--- src/rtl/insn_queue.sv ---
// insn_queue: fetch-to-decode {pc, insn} FIFO with a valid/ready handshake on both sides.
// Optional same-cycle enq->deq bypass when empty: define INSN_QUEUE_BYPASS_EN.
module insn_queue #(
  parameter int AWIDTH = 32,
  parameter int DWIDTH = 32,
  parameter int DEPTH  = 4
) (
  input  logic                     clk,
  input  logic                     rst,
  input  logic                     flush_i,
  input  logic                     enq_valid_i,
  input  logic [AWIDTH-1:0]        enq_pc_i,
  input  logic [DWIDTH-1:0]        enq_insn_i,
  output logic                     enq_ready_o,
  output logic                     deq_valid_o,
  output logic [AWIDTH-1:0]        deq_pc_o,
  output logic [DWIDTH-1:0]        deq_insn_o,
  input  logic                     deq_ready_i,
  output logic [$clog2(DEPTH):0]   count_o
);

  localparam int PW = $clog2(DEPTH) + 1;

  if (DEPTH < 2 || (DEPTH & (DEPTH - 1)) != 0) begin : g_bad_depth
    $error("insn_queue: DEPTH must be a power of 2 and >= 2");
  end

  logic [AWIDTH-1:0] pc_mem   [DEPTH];
  logic [DWIDTH-1:0] insn_mem [DEPTH];

  logic [PW-1:0] rd_ptr;
  logic [PW-1:0] wr_ptr;
  logic          empty;
  logic          full;
  logic          push;
  logic          pop;

  assign empty = (rd_ptr == wr_ptr);
  assign full  = (rd_ptr[PW-2:0] == wr_ptr[PW-2:0]) &&
                 (rd_ptr[PW-1] != wr_ptr[PW-1]);

  assign enq_ready_o = ~full;
  assign count_o     = wr_ptr - rd_ptr;

  // Pops only ever drain stored entries; a bypassed entry never touches the pointers.
  assign pop = ~empty & deq_ready_i & ~flush_i;

`ifdef INSN_QUEUE_BYPASS_EN
  logic byp;

  assign byp  = empty & enq_valid_i & ~flush_i;
  assign push = enq_valid_i & ~full & ~flush_i & ~(byp & deq_ready_i);

  always_comb begin
    deq_valid_o = 1'b0;
    deq_pc_o    = '0;
    deq_insn_o  = '0;
    if (!empty) begin
      deq_valid_o = 1'b1;
      deq_pc_o    = pc_mem[rd_ptr[PW-2:0]];
      deq_insn_o  = insn_mem[rd_ptr[PW-2:0]];
    end else if (byp) begin
      deq_valid_o = 1'b1;
      deq_pc_o    = enq_pc_i;
      deq_insn_o  = enq_insn_i;
    end
  end
`else
  assign push = enq_valid_i & ~full & ~flush_i;

  always_comb begin
    deq_valid_o = 1'b0;
    deq_pc_o    = '0;
    deq_insn_o  = '0;
    if (!empty) begin
      deq_valid_o = 1'b1;
      deq_pc_o    = pc_mem[rd_ptr[PW-2:0]];
      deq_insn_o  = insn_mem[rd_ptr[PW-2:0]];
    end
  end
`endif

  always_ff @(posedge clk) begin
    if (push) begin
      pc_mem[wr_ptr[PW-2:0]]   <= enq_pc_i;
      insn_mem[wr_ptr[PW-2:0]] <= enq_insn_i;
    end
  end

  always_ff @(posedge clk or negedge rst) begin
    if (!rst) begin
      rd_ptr <= '0;
      wr_ptr <= '0;
    end else if (flush_i) begin
      rd_ptr <= wr_ptr;
    end else begin
      if (push) wr_ptr <= wr_ptr + 1'b1;
      if (pop)  rd_ptr <= rd_ptr + 1'b1;
    end
  end

endmodule

--- config.mk ---
export PLATFORM = asap7
export DESIGN_NAME = insn_queue
export DESIGN_NICKNAME = d
export VERILOG_FILES = /design/src/rtl/insn_queue.sv
export SDC_FILE = /design/constraint.sdc
export NUM_CORES = 1
export LEC_CHECK = 0
export ABC_AREA = 1
export BUFFER_PORTS_ARGS = -buffer_cell BUFx2_ASAP7_75t_R
export CAP_MARGIN = 10
export CORE_MARGIN = 1
export CORE_UTILIZATION = 48
export CORNER = WC
export DETAILED_ROUTE_END_ITERATION = 8
export PLACE_DENSITY_LB_ADDON = 0.08
export SYNTH_ARGS = -nofsm -noshare
export SYNTH_HDL_FRONTEND = slang
export SYNTH_SLANG_ARGS = --single-unit
--- constraint.sdc ---
# times in ps, capacitances in fF
create_clock -name clk -period 1000 [get_ports clk]
set_clock_uncertainty 15 [all_clocks]
set_input_delay 50 -clock clk [delete_from_list [all_inputs] [get_ports clk]]
set_output_delay 50 -clock clk [all_outputs]
set_load 2 [all_outputs]
==> impl_metrics.yaml, run 1 <==
die:
  die_w_um: 25.8
  rows: 87
  core-area_um2: 557
  die_h_um: 25.8
  die_area_um2: 663
  initial_core_util_pct: 48.6
  io_pins: 138
worst_setup_path:
  r2r_cells: 8
  crit_chain: "BUFx5, NOR2x1, BUFx2, AO22x1, OA21x2, BUFx2"
  worstPathMaxFanout: 69
  end_kind: "output port"
  startpoint_type: "flop"
  path_class: "reg2out"
  crit_cells: 6
  cp_num_buf_inv: 3
  crit_required_ps: 935
  cp_top_family: "buffers and inverters"
  cp_data_arrival_time_ps: 734
  crit_path_frequent_cell: "BUFx2"
  critPathMaxStageDelay_ps: 145
  crit_path_top_delay_cell: "NOR2x1"
placed_design:
  port_buffers: 137
  post-dp-hpwl_um: 3170
  place_congestion: 0.539
logic_synthesis:
  synth.distinct_cells: 26
  synth_comb_area_leader: "simple AND/OR/NAND/NOR gates"
  synth_top_cell_area_share_pct: 27.6
  ys_seq_area_share_pct: 28.4
  synthAdderAreaFrac_pct: 0.0754
  yosysWarnings: 1
  synth-xor-area-share_pct: 0.474
  synth_flop_cell: "DFFHQNx1"
  synthesis.instances: 1822
  synthSimpleGateAreaFrac_pct: 36.9
  yosysTopAreaCell: "DFFHQNx1"
  avgSynthCellArea_um2: 0.149
  syn-cell-area_um2: 271
  ys_async_sr_fraction_pct: 2.29
  ys_seq_elements: 262
  synth_area_leaders: "DFFHQNx1 (28%), NAND3x2 (19%), OAI21x1 (11%)"
  synth_compound_area_share_pct: 22.0
power_and_ir_drop:
  pwr_density_cell_nw_per_um2: 6340
  max-vdd-ir-drop_mv: 2.44
  power.leakage_nw: 2740
  total_power_mw: 1.82
clock_tree:
  clk_latency_ps: 125
  cts_tree: "done"
  clockBufferDepth: 3
  cts_resized: 0
  numClockSinks: 262
  clockRootBuffer: "BUFx8"
  cts-buffers-inserted: 18
  cts-htree-levels: 1
  path_clk_slew_ps: 25
grt:
  grt.total_usage_pct: 9.84
  grt_max_degree: 80
  overflow: 0
  grt_pass1_wl_um: 8350
  grt_pass1_vias: 14800
sta:
  drv_slew: 0
  tightest_slew_ps: 290
  fmaxAchievable_ghz: 1.25
  relSlewSlack_pct: 9.40
  min_period_ps: 799
  final.setup.tns_ps: 0
  final-hold-violation-count: 0
  rsz0062_at_grt: "no"
  setup_viol_count_final: 0
  period_share_pct: 79.9
final_layout:
  fin_nets: 2024
  diodes: 0
  area_growth_pct: 6.21
  drive_gt1_share_pct: 47.2
  fillerInstances: 2785
routing:
  wire_per_inst_um: 2.51
  drt_iter0_markers: 182
  viasPerCell: 7.24
  drcViolationCount: 0
  totalWireLength_um: 5360
  drt-pass1-iter-count: 4
  final_antenna_net_count: 0
  vias: 15500
run:
  maxCapViolCount: 0
status:
  outcome: "completed"
worst_hold_path:
  hold_depth: 5
  hp-class: "in2reg"
report_power, final:
| group | internal (mW) | switching, mW |
|---|---|---|
| Clock | 0.118 | 0.0918 |
| Combinational | 0.435 | 0.676 |
| Sequential | 0.466 | 0.0342 |
| Total | 1.02 | 0.802 |
metal layers:
layer | share of wire, % | vias to the layer above | wire [um] | track usage [%]
M1 | - | 5935 | - | -
M2 | 44 | 8930 | 2370 | 24.8
M3 | 49 | 521 | 2600 | 19.8
M4 | 5.4 | 100 | 289 | 1.66
M5 | 2.0 | 0 | 106 | 1.38
M6 | 0 | 0 | 0 | 0
M7 | 0 | - | 0 | 0
cell type report:
type	count	area (um^2)	area share, %
tap	174	5.07	1.76
sequential	262	76.9	26.8
clock buffer	31	7.36	2.56
clock inverter	1	0.0729	0.0254
inverter	270	12.0	4.19
tie	6	0.262	0.0913
timing repair buffer	326	25.0	8.71
multi-input combinational	1070	161	55.9
logic make-up after synthesis:
group | Yosys count
and+or+nand+nor | 535
adders and majority gates | 1
DFF | 262
xor gates and xnor gates | 8
other | 1
AOI/OAI and AO/OA | 526
buffers and inverters | 489
layout by cell type, fill, tap and decap left out:
master / synthesis / final
INVx4: 0 / 3
BUFx16f: 0 / 16
XNOR2x2: 5 / 5
NAND3x2: 180 / 180
BUFx5: 11 / 10
AO21x1: 1 / 1
DFFASRHQNx1: 6 / 6
NOR2x1: 9 / 9
INVx2: 2 / 1
BUFx10: 0 / 5
BUFx4f: 0 / 4
NOR2x2: 1 / 1
INVx3: 0 / 2
INVx5: 0 / 1
DFFHQNx1: 256 / 256
XOR2x2: 3 / 3
BUFx3: 16 / 7
BUFx2: 163 / 302
TIEHIx1: 1 / 6
AO22x1: 64 / 64
INVx1: 268 / 264
NAND2x2: 180 / 180
AND2x2: 1 / 1
NAND2x1: 85 / 85
AOI21x1: 5 / 5
BUFx6f: 6 / 10
FAx1: 1 / 1
BUFx8: 0 / 3
OAI21x1: 263 / 263
OA21x2: 193 / 193
NAND3x1: 79 / 79
worst paths after layout:
check                                                to  slack, ps                    start
worst min-delay path             pc_mem[3][1]$_DFFE_PP_          4              enq_pc_i[1]
worst max-delay path                     deq_insn_o[19]        201    rd_ptr[1]$_DFFE_PN0P_
min in group asynchronous         wr_ptr[2]$_DFFE_PN0P_          5                      rst
worst min register to register  pc_mem[3][14]$_DFFE_PP_         75  pc_mem[3][14]$_DFFE_PP_
worst max register to register   pc_mem[0][3]$_DFFE_PP_        322    rd_ptr[1]$_DFFE_PN0P_
max in group asynchronous         rd_ptr[0]$_DFFE_PN0P_        938                      rst
state kept, by name, summed over array words and instances, names as in the netlist:
signal	cells
rd_ptr	3
wr_ptr	3
pc_mem	128
insn_mem	128
Yosys cell counts, drive strengths merged (5+ instances only):
| library cell | count |
|---|---|
| INV | 270 |
| NAND2 | 265 |
| OAI21 | 263 |
| NAND3 | 259 |
| DFFHQN | 256 |
| BUF | 219 |
| OA21 | 193 |
| AO22 | 64 |
| NOR2 | 10 |
| DFFASRHQN | 6 |
| AOI21 | 5 |
| XNOR2 | 5 |
tightest hold or removal path, delay by kind of cell:
| kind | cells | cell delay, ps |
|---|---|---|
| buffers and inverters | 3 | 80 |
| AND/OR/NAND/NOR | 2 | 34 |
per-stage QoR:
stage / instance area, um^2 / hold slack, ps / utilization (%) / worst slack (ps) / std cells
finish: 288 / 3.70 / 51.6 / 201 / 2140
global route: 288 / 0.914 / 51.6 / 172 / 2140
CTS: 288 / 0.175 / 51.6 / 202 / 2140
detailed placement: 269 / 36.6 / 48.4 / 333 / 1962
global placement: 269 / 36.2 / 48.4 / 339 / 1962
floorplan: 271 / 6.75 / - / 537 / 1827
timing repair:
| action | CTS | global route |
|---|---|---|
| hold buffers | 146 | 0 |
| hold endpoints to repair | 265 | 0 |
| setup buffers | 0 | 0 |
No activity file was read; power rests on OpenSTA's default activity.
==> run 2, diff against run 1 <==
--- a/config.mk
+++ b/config.mk
@@ -5,7 +5,7 @@
 export SDC_FILE = /design/constraint.sdc
 export NUM_CORES = 1
 export LEC_CHECK = 0
-export ABC_AREA = 1
+export ABC_AREA = 0
 export BUFFER_PORTS_ARGS = -buffer_cell BUFx2_ASAP7_75t_R
 export CAP_MARGIN = 10
 export CORE_MARGIN = 1
==> constraint.sdc (replaced) <==
# times in ps, capacitances in fF
create_clock -name clk -period 810 [get_ports clk]
set_clock_uncertainty 15 [all_clocks]
set_input_delay 40.5 -clock clk [delete_from_list [all_inputs] [get_ports clk]]
set_output_delay 40.5 -clock clk [all_outputs]
set_load 2 [all_outputs]
==> run 2 against run 1 <==
Sequential cell count did not move. Final area shrank 23%. Via count shrank 8.9%. Sequential power increased by 39%. Synthesized area shrank 29%. Register-to-register slack got worse by 120 ps. Critical path type unchanged. First-iteration DRC count grew 7.7%. Critical path depth did not move. The flow now finishes with violations (max-slew violations).
==> impl_metrics.yaml, run 2 <==
status:
  outcome: "finished, violations left"
  violations: "max-slew violations"
grt:
  grt_pass1_vias: 13100
  overflow: 0
  grt_pass1_wl_um: 6830
  grt.total_usage_pct: 10.9
  grt_max_degree: 87
sta:
  setup_ws_ps: 63.6
  tightest_slew_ps: 365
  rsz0062_at_grt: "no"
  min_period_ps: 746
  setup_viol_count_final: 0
  period_share_pct: 92.2
  relSlewSlack_pct: -13.9
  whs_ps: 12.9
  final.setup.tns_ps: 0
  final-hold-violation-count: 0
  fmaxAchievable_ghz: 1.34
  drv_slew: 60
clock_tree:
  cts_tree: "done"
  clockRootBuffer: "BUFx4"
  cts-htree-levels: 2
  numClockSinks: 262
  path_clk_slew_ps: 22
  clockBufferDepth: 3
  cts_resized: 0
  cts-buffers-inserted: 35
  postCtsSetupBuffers: 0
  clk_latency_ps: 137
  holdBufCountCts: 270
logic_synthesis:
  ys_seq_elements: 262
  avgSynthCellArea_um2: 0.136
  ys_seq_area_share_pct: 40.3
  synthesis.instances: 1409
  synth_area_leaders: "DFFHQNx1 (39%), NAND2x1 (15%), OAI22x1 (15%)"
  synthTopCellsByCount: "NAND2x1 (321), DFFHQNx1 (256), OAI22x1 (191)"
  ys_async_sr_fraction_pct: 2.29
  synth.distinct_cells: 30
  synth_top_cell_area_share_pct: 39.1
  yosysWarnings: 1
  yosysTopAreaCell: "DFFHQNx1"
  syn-cell-area_um2: 191
  synth_flop_cell: "DFFHQNx1"
  yosys.cell_count.top_type: "NAND2x1"
power_and_ir_drop:
  max-vdd-ir-drop_mv: 4.02
  power.leakage_nw: 2380
  pwr_density_cell_nw_per_um2: 8810
  internal_power_mw: 1.22
  p_comb_share_pct: 51.3
  p_seq_share_pct: 35.7
  p_sw_share_pct: 37.2
  p_clk_share_pct: 13.0
  total_power_mw: 1.95
  switchingPower_mw: 0.727
final_layout:
  finalNonFillerCells: 1912
  layout_common_cells: "BUFx2 (424), NAND2x1 (321), DFFHQNx1 (256)"
  final_area_um2: 221
  seqCellArea_um2: 76.9
  area_growth_pct: 16.0
  multiInputGateArea_um2: 93.3
  diodes: 0
  final_util_pct: 56.5
  drive_gt1_share_pct: 40.0
  fillerInstances: 2200
  layout_commonest_cell: "BUFx2"
  fin_nets: 1816
placed_design:
  post-dp-hpwl_um: 2440
  post-place-ws_ps: 208
  place_congestion: 0.526
  dpl.cell_count: 1585
  port_buffers: 137
  place_area_um2: 194
die:
  initial_core_util_pct: 48.7
  core-area_um2: 392
  die_h_um: 21.9
  die_w_um: 21.9
  io_pins: 138
  die_area_um2: 482
  rows: 73
routing:
  drt-pass1-iter-count: 4
  drt_iter0_markers: 196
  wire_per_inst_um: 2.31
  vias: 14100
  totalWireLength_um: 4420
  drcViolationCount: 0
  final_antenna_net_count: 0
  viasPerCell: 7.38
run:
  maxCapViolCount: 0
worst_setup_path:
  cp_num_buf_inv: 3
  critPathMaxStageDelay_ps: 148
  crit_required_ps: 755
  crit_path_top_delay_cell: "BUFx2"
  end_kind: "output port"
  startpoint_type: "flop"
  worstPathMaxFanout: 71
  crit_chain: "BUFx5, BUFx2, NAND2x1, OA211x2, OA21x2, BUFx2"
  crit_path_frequent_cell: "BUFx2"
  cp_top_family: "buffers and inverters"
  cp_data_arrival_time_ps: 691
  path_class: "reg2out"
worst_hold_path:
  hp-class: "in2reg"
==> run 2: layout make-up <==
class	instances	share of cell area [%]
inverters	136	2.73
multi-input cells	871	42.1
tie cells	6	0.118
flip-flops and latches	262	34.7
well taps	146	1.92
repair buffers	434	14.6
clock buffers	57	3.74
==> run 2: tightest hold or removal path: stages <==
cell and delay [ps]:
BUFx2 25, BUFx2 34, AND3x1 30, AO21x1 29, AND2x2 28
==> run 2: path summary, 6_finish.rpt <==
path,from,endpoint,cells after the start,slack [ps]
worst max-delay path,rd_ptr[0]$_DFFE_PN0P_,deq_pc_o[7],6,64
max in group asynchronous,rst,rd_ptr[1]$_DFFE_PN0P_,7,727
min in group asynchronous,rst,wr_ptr[0]$_DFFE_PN0P_,7,26
worst min register to register,insn_mem[1][8]$_DFFE_PP_,insn_mem[1][8]$_DFFE_PP_,1,62
worst min-delay path,enq_valid_i,wr_ptr[1]$_DFFE_PN0P_,5,13
worst max register to register,wr_ptr[0]$_DFFE_PN0P_,wr_ptr[2]$_DFFE_PN0P_,5,205
==> run 2: cells by family after synthesis <==
group | Yosys count | synth area share (%)
AO/OA/AOI/OAI | 456 | 29.3
adder cells (fa/ha/maj) | 1 | 0.107
XOR/XNOR | 7 | 0.588
AND/OR/NAND/NOR | 407 | 18.9
flip-flops | 262 | 40.3
buffers and inverters | 275 | 10.8
other | 1 | 0.0229
==> run 2: power groups by stage <==
stage | clock, mW | combinational, mW | sequential [mW]
floorplan | 0 | 0.801 | 0.695
global placement | 0 | 0.962 | 0.706
detailed placement | 0 | 0.966 | 0.708
CTS | 0.256 | 1.00 | 0.696
global route | 0.267 | 1.05 | 0.705
finish | 0.254 | 1.00 | 0.696
==> run 2: per-layer routing <==
| metal | GRT usage, % | routed length [um] | up-vias | share of wire (%) |
|---|---|---|---|---|
| M1 | - | - | 5500 | - |
| M7 | 0 | 0 | - | 0 |
| M4 | 2.37 | 320 | 113 | 7.2 |
| M5 | 2.15 | 113 | 0 | 2.6 |
| M2 | 25.8 | 1830 | 7870 | 41 |
| M6 | 0 | 0 | 0 | 0 |
| M3 | 22.6 | 2160 | 625 | 49 |
==> run 3, diff against run 2 <==
--- a/config.mk
+++ b/config.mk
@@ -13,6 +13,7 @@
 export CORNER = WC
 export DETAILED_ROUTE_END_ITERATION = 8
 export PLACE_DENSITY_LB_ADDON = 0.08
+export RECOVER_POWER = 25
 export SYNTH_ARGS = -nofsm -noshare
 export SYNTH_HDL_FRONTEND = slang
 export SYNTH_SLANG_ARGS = --single-unit
==> constraint.sdc (replaced) <==
# times in ps, capacitances in fF
create_clock -name clk -period 680 [get_ports clk]
set_clock_uncertainty 15 [all_clocks]
set_input_delay 34 -clock clk [delete_from_list [all_inputs] [get_ports clk]]
set_output_delay 34 -clock clk [all_outputs]
set_load 2 [all_outputs]
==> run 3 against run 2 <==
Largest cell class unchanged. The run now ends clean. Largest power group unchanged. Critical path depth unchanged. Core utilization increased by 2.8 points. Register-to-register slack got worse by 150 ps.
==> impl_metrics.yaml, run 3 (same netlist as run 2, synthesis figures left out) <==
status:
  outcome: "completed"
placed_design:
  dpl.cell_count: 1593
  port_buffers: 137
  post-dp-hpwl_um: 2470
  post-place-ws_ps: 96.6
  place_area_um2: 194
  place_congestion: 0.536
worst_setup_path:
  critPathMaxStageDelay_ps: 106
  worstPathMaxFanout: 92
  startpoint_type: "flop"
  crit_path_top_delay_cell: "DFFASRHQNx1"
  reg2reg_from: "wr_ptr[0]$_DFFE_PN0P_"
  cp_top_family: "buffers and inverters"
  cp_num_buf_inv: 3
  crit_required_ps: 631
  worstReg2RegEnd: "insn_mem[3][6]$_DFFE_PP_"
  r2r_cells: 5
  cp_data_arrival_time_ps: 630
  end_kind: "output port"
  ff2ff_setup_slack_ps: 52
  crit_chain: "BUFx12f, BUFx10, NAND2x1, OA211x2, OA21x2, BUFx2"
  path_class: "reg2out"
final_layout:
  layout_commonest_cell: "BUFx2"
  layout_common_cells: "BUFx2 (566), NAND2x1 (322), DFFHQNx1 (256)"
  finalNonFillerCells: 2057
  final_util_pct: 59.3
  area_growth_pct: 21.6
  final_area_um2: 232
  drive_gt1_share_pct: 44.5
  diodes: 0
  fin_nets: 1957
sta:
  relSlewSlack_pct: 13.3
  setup_ws_ps: 1.44
  fmaxAchievable_ghz: 1.47
  setup_viol_count_final: 0
  whs_ps: 6.79
  final.setup.tns_ps: 0
  final-hold-violation-count: 0
  drv_slew: 0
  period_share_pct: 99.8
  tightest_slew_ps: 277
  min_period_ps: 679
routing:
  drt_iter0_markers: 282
  viasPerCell: 7.13
  final_antenna_net_count: 0
  totalWireLength_um: 4520
  vias: 14700
  drt-pass1-iter-count: 4
  drcViolationCount: 0
  wire_per_inst_um: 2.20
grt:
  grt_max_degree: 93
  grt_pass1_wl_um: 6920
  grt.total_usage_pct: 11.1
  grt_pass1_vias: 13400
  overflow: 0
power_and_ir_drop:
  switchingPower_mw: 0.888
  max-vdd-ir-drop_mv: 3.78
  p_sw_share_pct: 37.2
  p_comb_share_pct: 52.9
  total_power_mw: 2.39
  p_seq_share_pct: 34.6
  internal_power_mw: 1.50
  p_clk_share_pct: 12.4
  power.leakage_nw: 2540
  pwr_density_cell_nw_per_um2: 10300
die:
  die_h_um: 21.9
  core-area_um2: 392
  initial_core_util_pct: 48.7
  die_w_um: 21.9
  rows: 73
  io_pins: 138
  die_area_um2: 482
clock_tree:
  path_clk_slew_ps: 22
  cts_tree: "done"
  numClockSinks: 262
  clockBufferDepth: 3
  clockRootBuffer: "BUFx4"
  cts-htree-levels: 2
  clk_latency_ps: 143
  cts-buffers-inserted: 36
run:
  maxCapViolCount: 0
worst_hold_path:
  hold_depth: 6
  min_from: "enq_pc_i[7]"
  holdPathEnd: "pc_mem[0][7]$_DFFE_PP_"
  hp-class: "in2reg"
-- run 3: worst register-to-register path, delay by kind of cell (launching register included) --
kind,cells,stage delay [ps]
AND/OR/NAND/NOR,2,214
flip-flops,1,121
buffers and inverters,1,116
AO/OA/AOI/OAI,1,67
XOR/XNOR,1,67
-- run 3: power by group through the flow --
stage                     Sequential (mW)  Combinational, mW  Clock, mW
after CTS                           0.827               1.24      0.299
after floorplan                     0.827              0.954          0
final                               0.826               1.26      0.297
after global routing                0.837               1.33      0.314
after global placement              0.839               1.15          0
after detailed placement            0.841               1.16          0
-- run 3: worst max path at each step --
stage | start | end | cells past startpoint
after floorplan | rd_ptr[1]$_DFFE_PN0P_ | wr_ptr[1]$_DFFE_PN0P_ | 7
after global placement | rd_ptr[0]$_DFFE_PN0P_ | deq_pc_o[7] | 6
after detailed placement | rd_ptr[0]$_DFFE_PN0P_ | deq_pc_o[1] | 6
after CTS | rd_ptr[0]$_DFFE_PN0P_ | deq_pc_o[1] | 6
after global routing | rd_ptr[0]$_DFFE_PN0P_ | deq_pc_o[26] | 6
final | rd_ptr[0]$_DFFE_PN0P_ | deq_pc_o[26] | 6
-- run 3: per-layer routing --
metal,track usage (%),up-vias,routed length (um)
M6,0,0,0
M4,2.84,131,352
M7,0,-,0
M2,26.1,8110,1810
M5,2.30,0,120
M1,-,5786,-
M3,22.7,649,2240
-- run 3: what timing repair did --
item                                    CTS  global route
hold endpoints to repair                267            59
endpoints found under the setup margin   45            44
hold buffers                            332            69
resized for setup                         8             9
setup buffers                             0             1
-- run 3: layout make-up --
class	instances	area (um^2)
inverter	136	6.07
clock buffer	59	7.93
sequential	262	76.9
timing repair buffer	574	43.3
tap	146	4.26
multi-input combinational	871	93.2
clock inverter	3	0.248
fill	2193	159
tie	6	0.262
